===== src/rtl/divider_256by128_seq.sv =====
// Sequential restoring divider: 2*WIDTH-bit dividend / WIDTH-bit divisor,
// one quotient bit per clock, valid/ready on both sides.
//
// Ports:
//   clk, rst_n             rising-edge clock, asynchronous active-low reset
//   in_valid / in_ready    operand handshake (accept on in_valid & in_ready)
//   dividend [2*WIDTH]     numerator, latched at acceptance
//   divisor  [WIDTH]       denominator, latched at acceptance
//   out_valid / out_ready  result handshake (results held under backpressure)
//   quotient  [WIDTH]      floor(dividend/divisor), all ones on overflow
//   remainder [WIDTH]      dividend mod divisor, zero on overflow
//   ovf                    quotient does not fit WIDTH bits, or divisor == 0
//
// Build option:
//   DIV_FAST_OVF_EN  when defined, an overflowing operation bypasses the
//                    iteration and reports one cycle after acceptance.
module divider_256by128_seq #(
  parameter int unsigned WIDTH = 128,
  parameter int unsigned CNT_W = 8
) (
  input  logic               clk,
  input  logic               rst_n,
  input  logic               in_valid,
  output logic               in_ready,
  input  logic [2*WIDTH-1:0] dividend,
  input  logic [WIDTH-1:0]   divisor,
  output logic               out_valid,
  input  logic               out_ready,
  output logic [WIDTH-1:0]   quotient,
  output logic [WIDTH-1:0]   remainder,
  output logic               ovf
);

  typedef enum logic [1:0] {IDLE, CALC, DONE} state_t;

  state_t             r_state,     w_state_nxt;
  logic [WIDTH:0]     r_rem,       w_rem_nxt;
  logic [WIDTH-1:0]   r_q,         w_q_nxt;
  logic [WIDTH-1:0]   r_div,       w_div_nxt;
  logic [CNT_W-1:0]   r_cnt,       w_cnt_nxt;
  logic               r_ovf_det,   w_ovf_det_nxt;
  logic               r_in_ready,  w_in_ready_nxt;
  logic               r_out_valid, w_out_valid_nxt;
  logic [WIDTH-1:0]   r_quot,      w_quot_nxt;
  logic [WIDTH-1:0]   r_remo,      w_remo_nxt;
  logic               r_ovf,       w_ovf_nxt;

  logic               w_ovf_in;
  logic [WIDTH+1:0]   w_diff;
  logic               w_neg;

  // High half not below the divisor means the quotient needs more than WIDTH
  // bits; divisor == 0 falls out of the same compare.
  assign w_ovf_in = dividend[2*WIDTH-1:WIDTH] >= divisor;

  // Trial subtraction on the shifted partial remainder; one extra bit holds the sign.
  assign w_diff = {1'b0, r_rem[WIDTH-1:0], r_q[WIDTH-1]} - {2'b00, r_div};
  assign w_neg  = w_diff[WIDTH+1];

  // Next-state, datapath and output-register logic
  always_comb begin
    w_state_nxt     = r_state;
    w_rem_nxt       = r_rem;
    w_q_nxt         = r_q;
    w_div_nxt       = r_div;
    w_cnt_nxt       = r_cnt;
    w_ovf_det_nxt   = r_ovf_det;
    w_out_valid_nxt = r_out_valid;
    w_quot_nxt      = r_quot;
    w_remo_nxt      = r_remo;
    w_ovf_nxt       = r_ovf;

    case (r_state)
      IDLE: begin
        if (in_valid && r_in_ready) begin
          w_rem_nxt     = {1'b0, dividend[2*WIDTH-1:WIDTH]};
          w_q_nxt       = dividend[WIDTH-1:0];
          w_div_nxt     = divisor;
          w_cnt_nxt     = CNT_W'(WIDTH);
          w_ovf_det_nxt = w_ovf_in;
          w_state_nxt   = CALC;
`ifdef DIV_FAST_OVF_EN
          if (w_ovf_in) begin
            w_cnt_nxt   = '0;
            w_state_nxt = DONE;
          end
`endif
        end
      end
      CALC: begin
        w_rem_nxt = w_neg ? {r_rem[WIDTH-1:0], r_q[WIDTH-1]} : w_diff[WIDTH:0];
        w_q_nxt   = {r_q[WIDTH-2:0], ~w_neg};
        w_cnt_nxt = r_cnt - CNT_W'(1);
        if (r_cnt == CNT_W'(1)) begin
          w_state_nxt = DONE;
        end
      end
      DONE: begin
        if (!r_out_valid) begin
          // First DONE cycle: capture the result once, then hold it.
          // r_rem[WIDTH] is a guard bit that only an out-of-range run can set.
          w_out_valid_nxt = 1'b1;
          w_ovf_nxt       = r_ovf_det | r_rem[WIDTH];
          w_quot_nxt      = w_ovf_nxt ? '1 : r_q;
          w_remo_nxt      = w_ovf_nxt ? '0 : r_rem[WIDTH-1:0];
        end else if (out_ready) begin
          w_out_valid_nxt = 1'b0;
          w_state_nxt     = IDLE;
        end
      end
      default: begin
        w_state_nxt = IDLE;
      end
    endcase

    w_in_ready_nxt = (w_state_nxt == IDLE);
  end

  // State and datapath registers
  always_ff @(posedge clk or negedge rst_n) begin
    if (!rst_n) begin
      r_state     <= IDLE;
      r_rem       <= '0;
      r_q         <= '0;
      r_div       <= '0;
      r_cnt       <= '0;
      r_ovf_det   <= 1'b0;
      r_in_ready  <= 1'b1;
      r_out_valid <= 1'b0;
      r_quot      <= '0;
      r_remo      <= '0;
      r_ovf       <= 1'b0;
    end else begin
      r_state     <= w_state_nxt;
      r_rem       <= w_rem_nxt;
      r_q         <= w_q_nxt;
      r_div       <= w_div_nxt;
      r_cnt       <= w_cnt_nxt;
      r_ovf_det   <= w_ovf_det_nxt;
      r_in_ready  <= w_in_ready_nxt;
      r_out_valid <= w_out_valid_nxt;
      r_quot      <= w_quot_nxt;
      r_remo      <= w_remo_nxt;
      r_ovf       <= w_ovf_nxt;
    end
  end

  assign in_ready  = r_in_ready;
  assign out_valid = r_out_valid;
  assign quotient  = r_quot;
  assign remainder = r_remo;
  assign ovf       = r_ovf;

endmodule


===== config.mk =====
export PLATFORM = asap7
export DESIGN_NAME = divider_256by128_seq
export DESIGN_NICKNAME = d
export VERILOG_FILES = /design/src/rtl/divider_256by128_seq.sv
export SDC_FILE = /design/constraint.sdc
export NUM_CORES = 2
export LEC_CHECK = 0
export BUFFER_PORTS_ARGS = -buffer_cell BUFx4_ASAP7_75t_R
export CORE_UTILIZATION = 58
export CORNER = BC
export CTS_BUF_LIST = BUFx8_ASAP7_75t_R
export DETAILED_ROUTE_END_ITERATION = 10
export GPL_TIMING_DRIVEN = 0
export PLACE_DENSITY = 0.88
export SETUP_SLACK_MARGIN = 15.0
export SYNTH_ARGS = -nofsm -noshare
export SYNTH_HDL_FRONTEND = slang
export SYNTH_SLANG_ARGS = --single-unit

===== constraint.sdc =====
# times in ps, capacitances in fF
create_clock -name clk -period 420 [get_ports clk]
set_input_delay 21 -clock clk [delete_from_list [all_inputs] [get_ports clk]]
set_output_delay 21 -clock clk [all_outputs]
set_load 0.5 [all_outputs]

=== Word level (Yosys, flattened, before mapping) ===
Cells that the tools add are included.

* Flip-flop bits (word level): 655
* Bits of input ports: 388
* Output and inout bits: 259
* Word-level logic and storage cells: 44

* $add $sub $neg: 2
* Order comparisons: 1
* Equal/unequal tests: 4
* Mux-type cells: 16
* Bitwise logic cells: 3
* Reductions and logical operators: 7

{| class="wikitable"
|+ Operator list
! operator !! number
|-
| two-way mux 128 bit || 3
|-
| two-way mux 129 bit || 2
|-
| one-hot mux 129 bit (2 select lines) || 1
|-
| one-hot mux 128 bit (2 select lines) || 1
|-
| subtractor 129 x 128 -> 130 bit || 1
|-
| greater-or-equal comparator 128 bit || 1
|-
| one-hot mux 8 bit (2 select lines) || 1
|-
| equality test 8 x 1 -> 1 bit, second input constant || 1
|-
| two-way mux 2 bit || 4
|-
| two-way mux 8 bit || 1
|-
| subtractor 8 x 1 -> 8 bit, second input constant || 1
|-
| one-hot mux 2 bit (3 select lines) || 1
|-
| AND reduction 2 bit || 3
|-
| logical NOT 2 bit || 2
|-
| equality test 2 x 1 -> 1 bit, second input constant || 1
|-
| equality test 2 bit, second input constant || 1
|-
| two-way mux 1 bit || 2
|-
| != test 2 bit, second input constant || 1
|-
| inverter 1 bit || 2
|-
| nonzero test 2 bit || 1
|-
| logical AND 1 bit || 1
|-
| bitwise OR 1 bit || 1
|}

=== Longest topological paths before layout ===
* Word-level depth: 4
* Depth in mapped cells: 16
* Gate-level depth less buffers: 14

=== Worst setup path before layout ===
Ideal clock, no wire load.

* Path type: flip-flop to flip-flop
* From: register r_div[31]
* To: register r_rem[127]
* Library setup time: 14.7 ps
* Arrival: 361.0 ps
* Required time: 405.3 ps
* Path slack: 44.2 ps
* Cell stages (with the launch flop): 15
* Path buffers: 3
* Period minus slack after synthesis: 375.8 ps
* Cells stage by stage: DFFASRHQNx1 -> XNOR2x2 -> AND4x1 -> AND3x1 -> AND4x1 -> OA31x2 -> OR4x1 -> AO21x1 -> AOI221x1 -> NAND2x2 -> BUFx6f -> BUFx4f -> BUFx4f -> AO31x2 -> AO31x2

* Longest elaborated chain between the ends: 3

{| class="wikitable"
|+ RTL lines
! what !! line !! text
|-
| from (decl) || 39 || <nowiki>logic [WIDTH-1:0] r_div, w_div_nxt;</nowiki>
|-
| from (signal assigned) || 137 || <nowiki>r_div <= w_div_nxt;</nowiki>
|-
| subtractor 129 x 128 -> 130 bit || 57 || <nowiki>assign w_diff = {1'b0, r_rem[WIDTH-1:0], r_q[WIDTH-1]} - {2'b00, r_div};</nowiki>
|-
| two-way mux 129 bit || 91 || <nowiki>w_rem_nxt = w_neg ? {r_rem[WIDTH-1:0], r_q[WIDTH-1]} : w_diff[WIDTH:0];</nowiki>
|-
| one-hot mux 129 bit (2 select lines) || 73 || <nowiki>case (r_state)</nowiki>
|-
| to (signal assigned) || 135 || <nowiki>r_rem <= w_rem_nxt;</nowiki>
|-
| to (decl) || 37 || <nowiki>logic [WIDTH:0] r_rem, w_rem_nxt;</nowiki>
|}

No other way between the ends.
A chain may end at the register's enable or synchronous reset.

=== Worst setup path after layout ===
* From: register r_div[0]
* To: register r_rem[36]

The elaborated chain is that of the path after synthesis.

==> reports/qor.yml <==
status:
  outcome: "finished with violations"
  violations: "max-slew violations, negative setup slack"
route:
  wl_m2_mm: 6.16
  totalWireLength_mm: 26.8
  vias: 68900
  m4_length_mm: 5.30
  via_per_inst: 8.75
  post_drt_wl_per_cell_um: 3.40
  m3_length_mm: 13.0
  ant_nets: 0
  drc: 0
  first_pass_iters: 5
  drtIter0Drc: 2496
cells_and_area:
  layout.nets: 7891
  syn_to_final_growth_pct: 35.4
  diodes: 0
  layout-drive-gt1-share: 0.518
power_and_ir_drop:
  cellPowerDensity_nw_per_um2: 26800
  swShare: 0.414
  ir_drop_v: 0.00920
  pwr-share-comb: 0.725
  clkPwrFrac: 0.085
  p_leak_uw: 0.506
  pwr-share-seq: 0.190
  p_int_uw: 14300
  switchingPower_uw: 10100
timing:
  timing.fmax_mhz: 2350
  skew_ps: 7.22
  layout_setup_ws_ps: -6.14
  hold_viol_final: 0
  rsz0062_at_grt: "yes"
  period_minus_slack_ps: 426
  worst_slew_pin_slew_ps: 449
  holdWs_ps: 3.40
  slew_viol_final: 179
  setup_tns_ps: -39.7
  setup_violations: 22
  finalCritPeriodShare: 1.01
  maxSlewHeadroom: -0.403
floorplanning:
  dieArea_um2: 1290
  die_y_um: 36.0
  row_count: 125
  ios: 647
  fp.dieW_um: 36.0
  start_util: 0.585
  core_area_um2: 1140
grt:
  grt_pass1_vias: 59400
  grt-ovfl-total: 0
  track_usage: 0.228
  grt_max_degree: 170
  grt_first_pass_wirelength_mm: 36.5
synthesis:
  dominantRegCellSynth: "DFFASRHQNx1"
  ys_seq_elements: 655
  yosysUniqueCellTypes: 44
  synth_cells: 4739
  synth_warnings: 1
  avgSynthCellArea_um2: 0.141
  seq_area_frac_synth: 0.371
  synth-async-reset-ratio: 1.00
  mappedNetlistArea_um2: 670
critical_path:
  r2r-end: "r_rem[36]$_DFFE_PN0P_"
  r2r_start: "r_div[0]$_DFFE_PN0P_"
  ff2ff_setup_slack_ps: -6
  critPathArrivalTime_ps: 488
  reg2reg_depth: 18
  criticalPathCategory: "reg2reg"
  critPathLaunchType: "flop"
  worstPathRequired_ps: 482
  end_kind: "flop"
  crit_fanout: 5
min_path:
  holdPathStages: 5
  hold_class: "in2reg"
  hold_start: "dividend[37]"
  holdPathEnd: "r_q[37]$_DFFE_PN0P_"
clocking:
  cts_max_level: 3
  clk_latency_ps: 79
  cts.clk_slew.worst_paths_ps: 13
  cts_root_buffer: "BUFx8"
  numCtsBuffers: 78
  cts.path.max_buffers: 3
  clock-sinks: 655
  cts_tree: "built"
run:
  drv_cap: 0
placed_design:
  gp_congestion: 0.667
  numPortBuffers: 646
  hpwl_mm: 15.9
[worst max path at each step]
stage,start,end,slack (ps),depth (start not counted)
global placement,rst_n,in_ready$_DFF_PN1_,-350,1
global route,r_div[0]$_DFFE_PN0P_,r_rem[36]$_DFFE_PN0P_,-8,18
detailed placement,r_div[31]$_DFFE_PN0P_,r_rem[127]$_DFFE_PN0P_,-54,14
finish,r_div[0]$_DFFE_PN0P_,r_rem[36]$_DFFE_PN0P_,-6,18
floorplan,r_div[31]$_DFFE_PN0P_,r_rem[127]$_DFFE_PN0P_,44,14
CTS,r_div[0]$_DFFE_PN0P_,r_rem[61]$_DFFE_PN0P_,7,17
[state kept, by name, summed over array words and instances, names as in the netlist]
signal,count
in_ready,1
remainder,128
r_div,128
r_cnt,8
out_valid,1
r_state,2
r_q,128
quotient,128
ovf,1
r_ovf_det,1
r_rem,129
[kinds of logic (layout without fill, tap and decap cells)]
logic type	Yosys count	after routing	synth area share
AOI/OAI and AO/OA	1494	1494	0.293
other	1	655	0.0000653
adders and majority gates	85	85	0.0168
xor gates and xnor gates	397	397	0.0962
buffers and inverters	1022	3189	0.0776
DFF	655	655	0.371
and+or+nand+nor	1085	1085	0.146
[critical path, stage by stage, from the launching register on]
cell,delay [ps]
DFFASRHQNx1,46
INVx1,13
AND2x2,19
FAx1,17
MAJx2,28
OA211x2,28
OA21x2,20
OA31x2,17
OR4x2,34
AO21x2,25
AOI221x1,11
BUFx3,17
NAND2x2,15
BUFx6f,19
BUFx12f,15
BUFx12f,15
AND2x4,14
XNOR2x2,22
AO222x2,20
[power by group through the flow]
stage	Clock (µW)	Sequential, µW	Combinational, µW
4_1_cts	1970	4520	16200
6_report	2060	4630	17600
2_1_floorplan	0	4440	12800
5_1_grt	2090	4650	17800
3_3_place_gp	0	4600	14900
3_5_place_dp	0	4580	15000
[final cells by class]
cell class	count	area, µm²
tap	313	9.13
sequential	655	248
inverter	785	34.4
multi-input combinational	3061	374
fill	3782	238
buffer	237	20.3
timing repair buffer	2029	172
clock inverter	44	3.78
clock buffer	94	16.4
tie	655	28.6
[stage by stage]
step	util	worst slack (ps)	std cells	area (µm²)	power (µW)
floorplan	-	44.2	5393	698	17300
global placement	0.676	-350	6352	774	19500
detailed placement	0.678	-54.2	6357	776	19600
CTS	0.784	6.69	7842	898	22700
global route	0.792	-7.83	7873	907	24600
finish	0.792	-6.14	7873	907	24300
[layer usage]
| layer | global-route usage | share of wire |
|---|---|---|
| M2 | 0.449 | 0.23 |
| M3 | 0.472 | 0.49 |
| M4 | 0.0944 | 0.20 |
| M5 | 0.105 | 0.081 |
| M6 | 0.000238 | 0.0018 |
| M7 | 0.00302 | 0.0030 |
[cells in the mapped netlist, types with 2 or more instances]
| cell type | count | share of area |
|---|---|---|
| AND2x2 | 468 | 0.061 |
| NOR2x1 | 87 | 0.011 |
| AOI22x1 | 146 | 0.032 |
| AND5x1 | 4 | 0.00070 |
| OR3x1 | 56 | 0.0073 |
| AND3x1 | 213 | 0.028 |
| OA222x2 | 8 | 0.0021 |
| OA31x2 | 50 | 0.016 |
| AO211x2 | 7 | 0.0024 |
| XNOR2x2 | 311 | 0.074 |
| OA22x2 | 2 | 0.00044 |
| BUFx4f | 2 | 0.00035 |
| AND4x1 | 69 | 0.011 |
| OR5x1 | 2 | 0.00035 |
| NAND3x1 | 14 | 0.0034 |
| AOI221x1 | 17 | 0.0052 |
| INVx1 | 785 | 0.051 |
| AO31x2 | 23 | 0.0080 |
| AO21x1 | 366 | 0.048 |
| AO222x2 | 236 | 0.062 |
| OA211x2 | 105 | 0.018 |
| AOI211x1 | 20 | 0.0052 |
| AOI21x1 | 48 | 0.0084 |
| AO32x1 | 50 | 0.0087 |
| BUFx6f | 2 | 0.00044 |
| BUFx2 | 224 | 0.024 |
| OR4x1 | 8 | 0.0012 |
| AO22x1 | 191 | 0.037 |
| NOR3x1 | 3 | 0.00072 |
| OAI22x1 | 5 | 0.0011 |
| OAI21x1 | 27 | 0.0047 |
| NAND2x1 | 123 | 0.016 |
| OA21x2 | 129 | 0.020 |
| XNOR2x1 | 51 | 0.013 |
| XOR2x2 | 35 | 0.0084 |
| DFFASRHQNx1 | 655 | 0.37 |
| MAJx2 | 84 | 0.016 |
| OR2x2 | 37 | 0.0048 |
| BUFx3 | 9 | 0.0012 |
| AO221x1 | 63 | 0.014 |
[what timing repair did]
item	4_1_cts	5_1_grt
pin swaps	15	93
endpoints found under the setup margin	129	129
hold endpoints to repair	525	2
cloned	5	6
hold buffers	1308	2
setup buffers	34	21
resized for setup	69	100
[cells in the final DEF (no fill, tap or decap), types with 51 or more instances in the layout]
cell	count
XNOR2x2	311
BUFx2	1523
MAJx2	84
NAND2x1	123
OA21x2	129
AND4x1	65
AOI22x1	146
INVx1	791
AO221x1	59
AO222x2	236
NOR2x1	85
TIEHIx1	655
BUFx3	57
AND3x1	210
AO22x1	191
BUFx8	94
AND2x2	410
AO21x1	365
OR3x1	56
DFFASRHQNx1	655
XNOR2x1	51
OA211x2	105
AND2x4	57
BUFx4	645
Power figures use the tool's default switching activity.
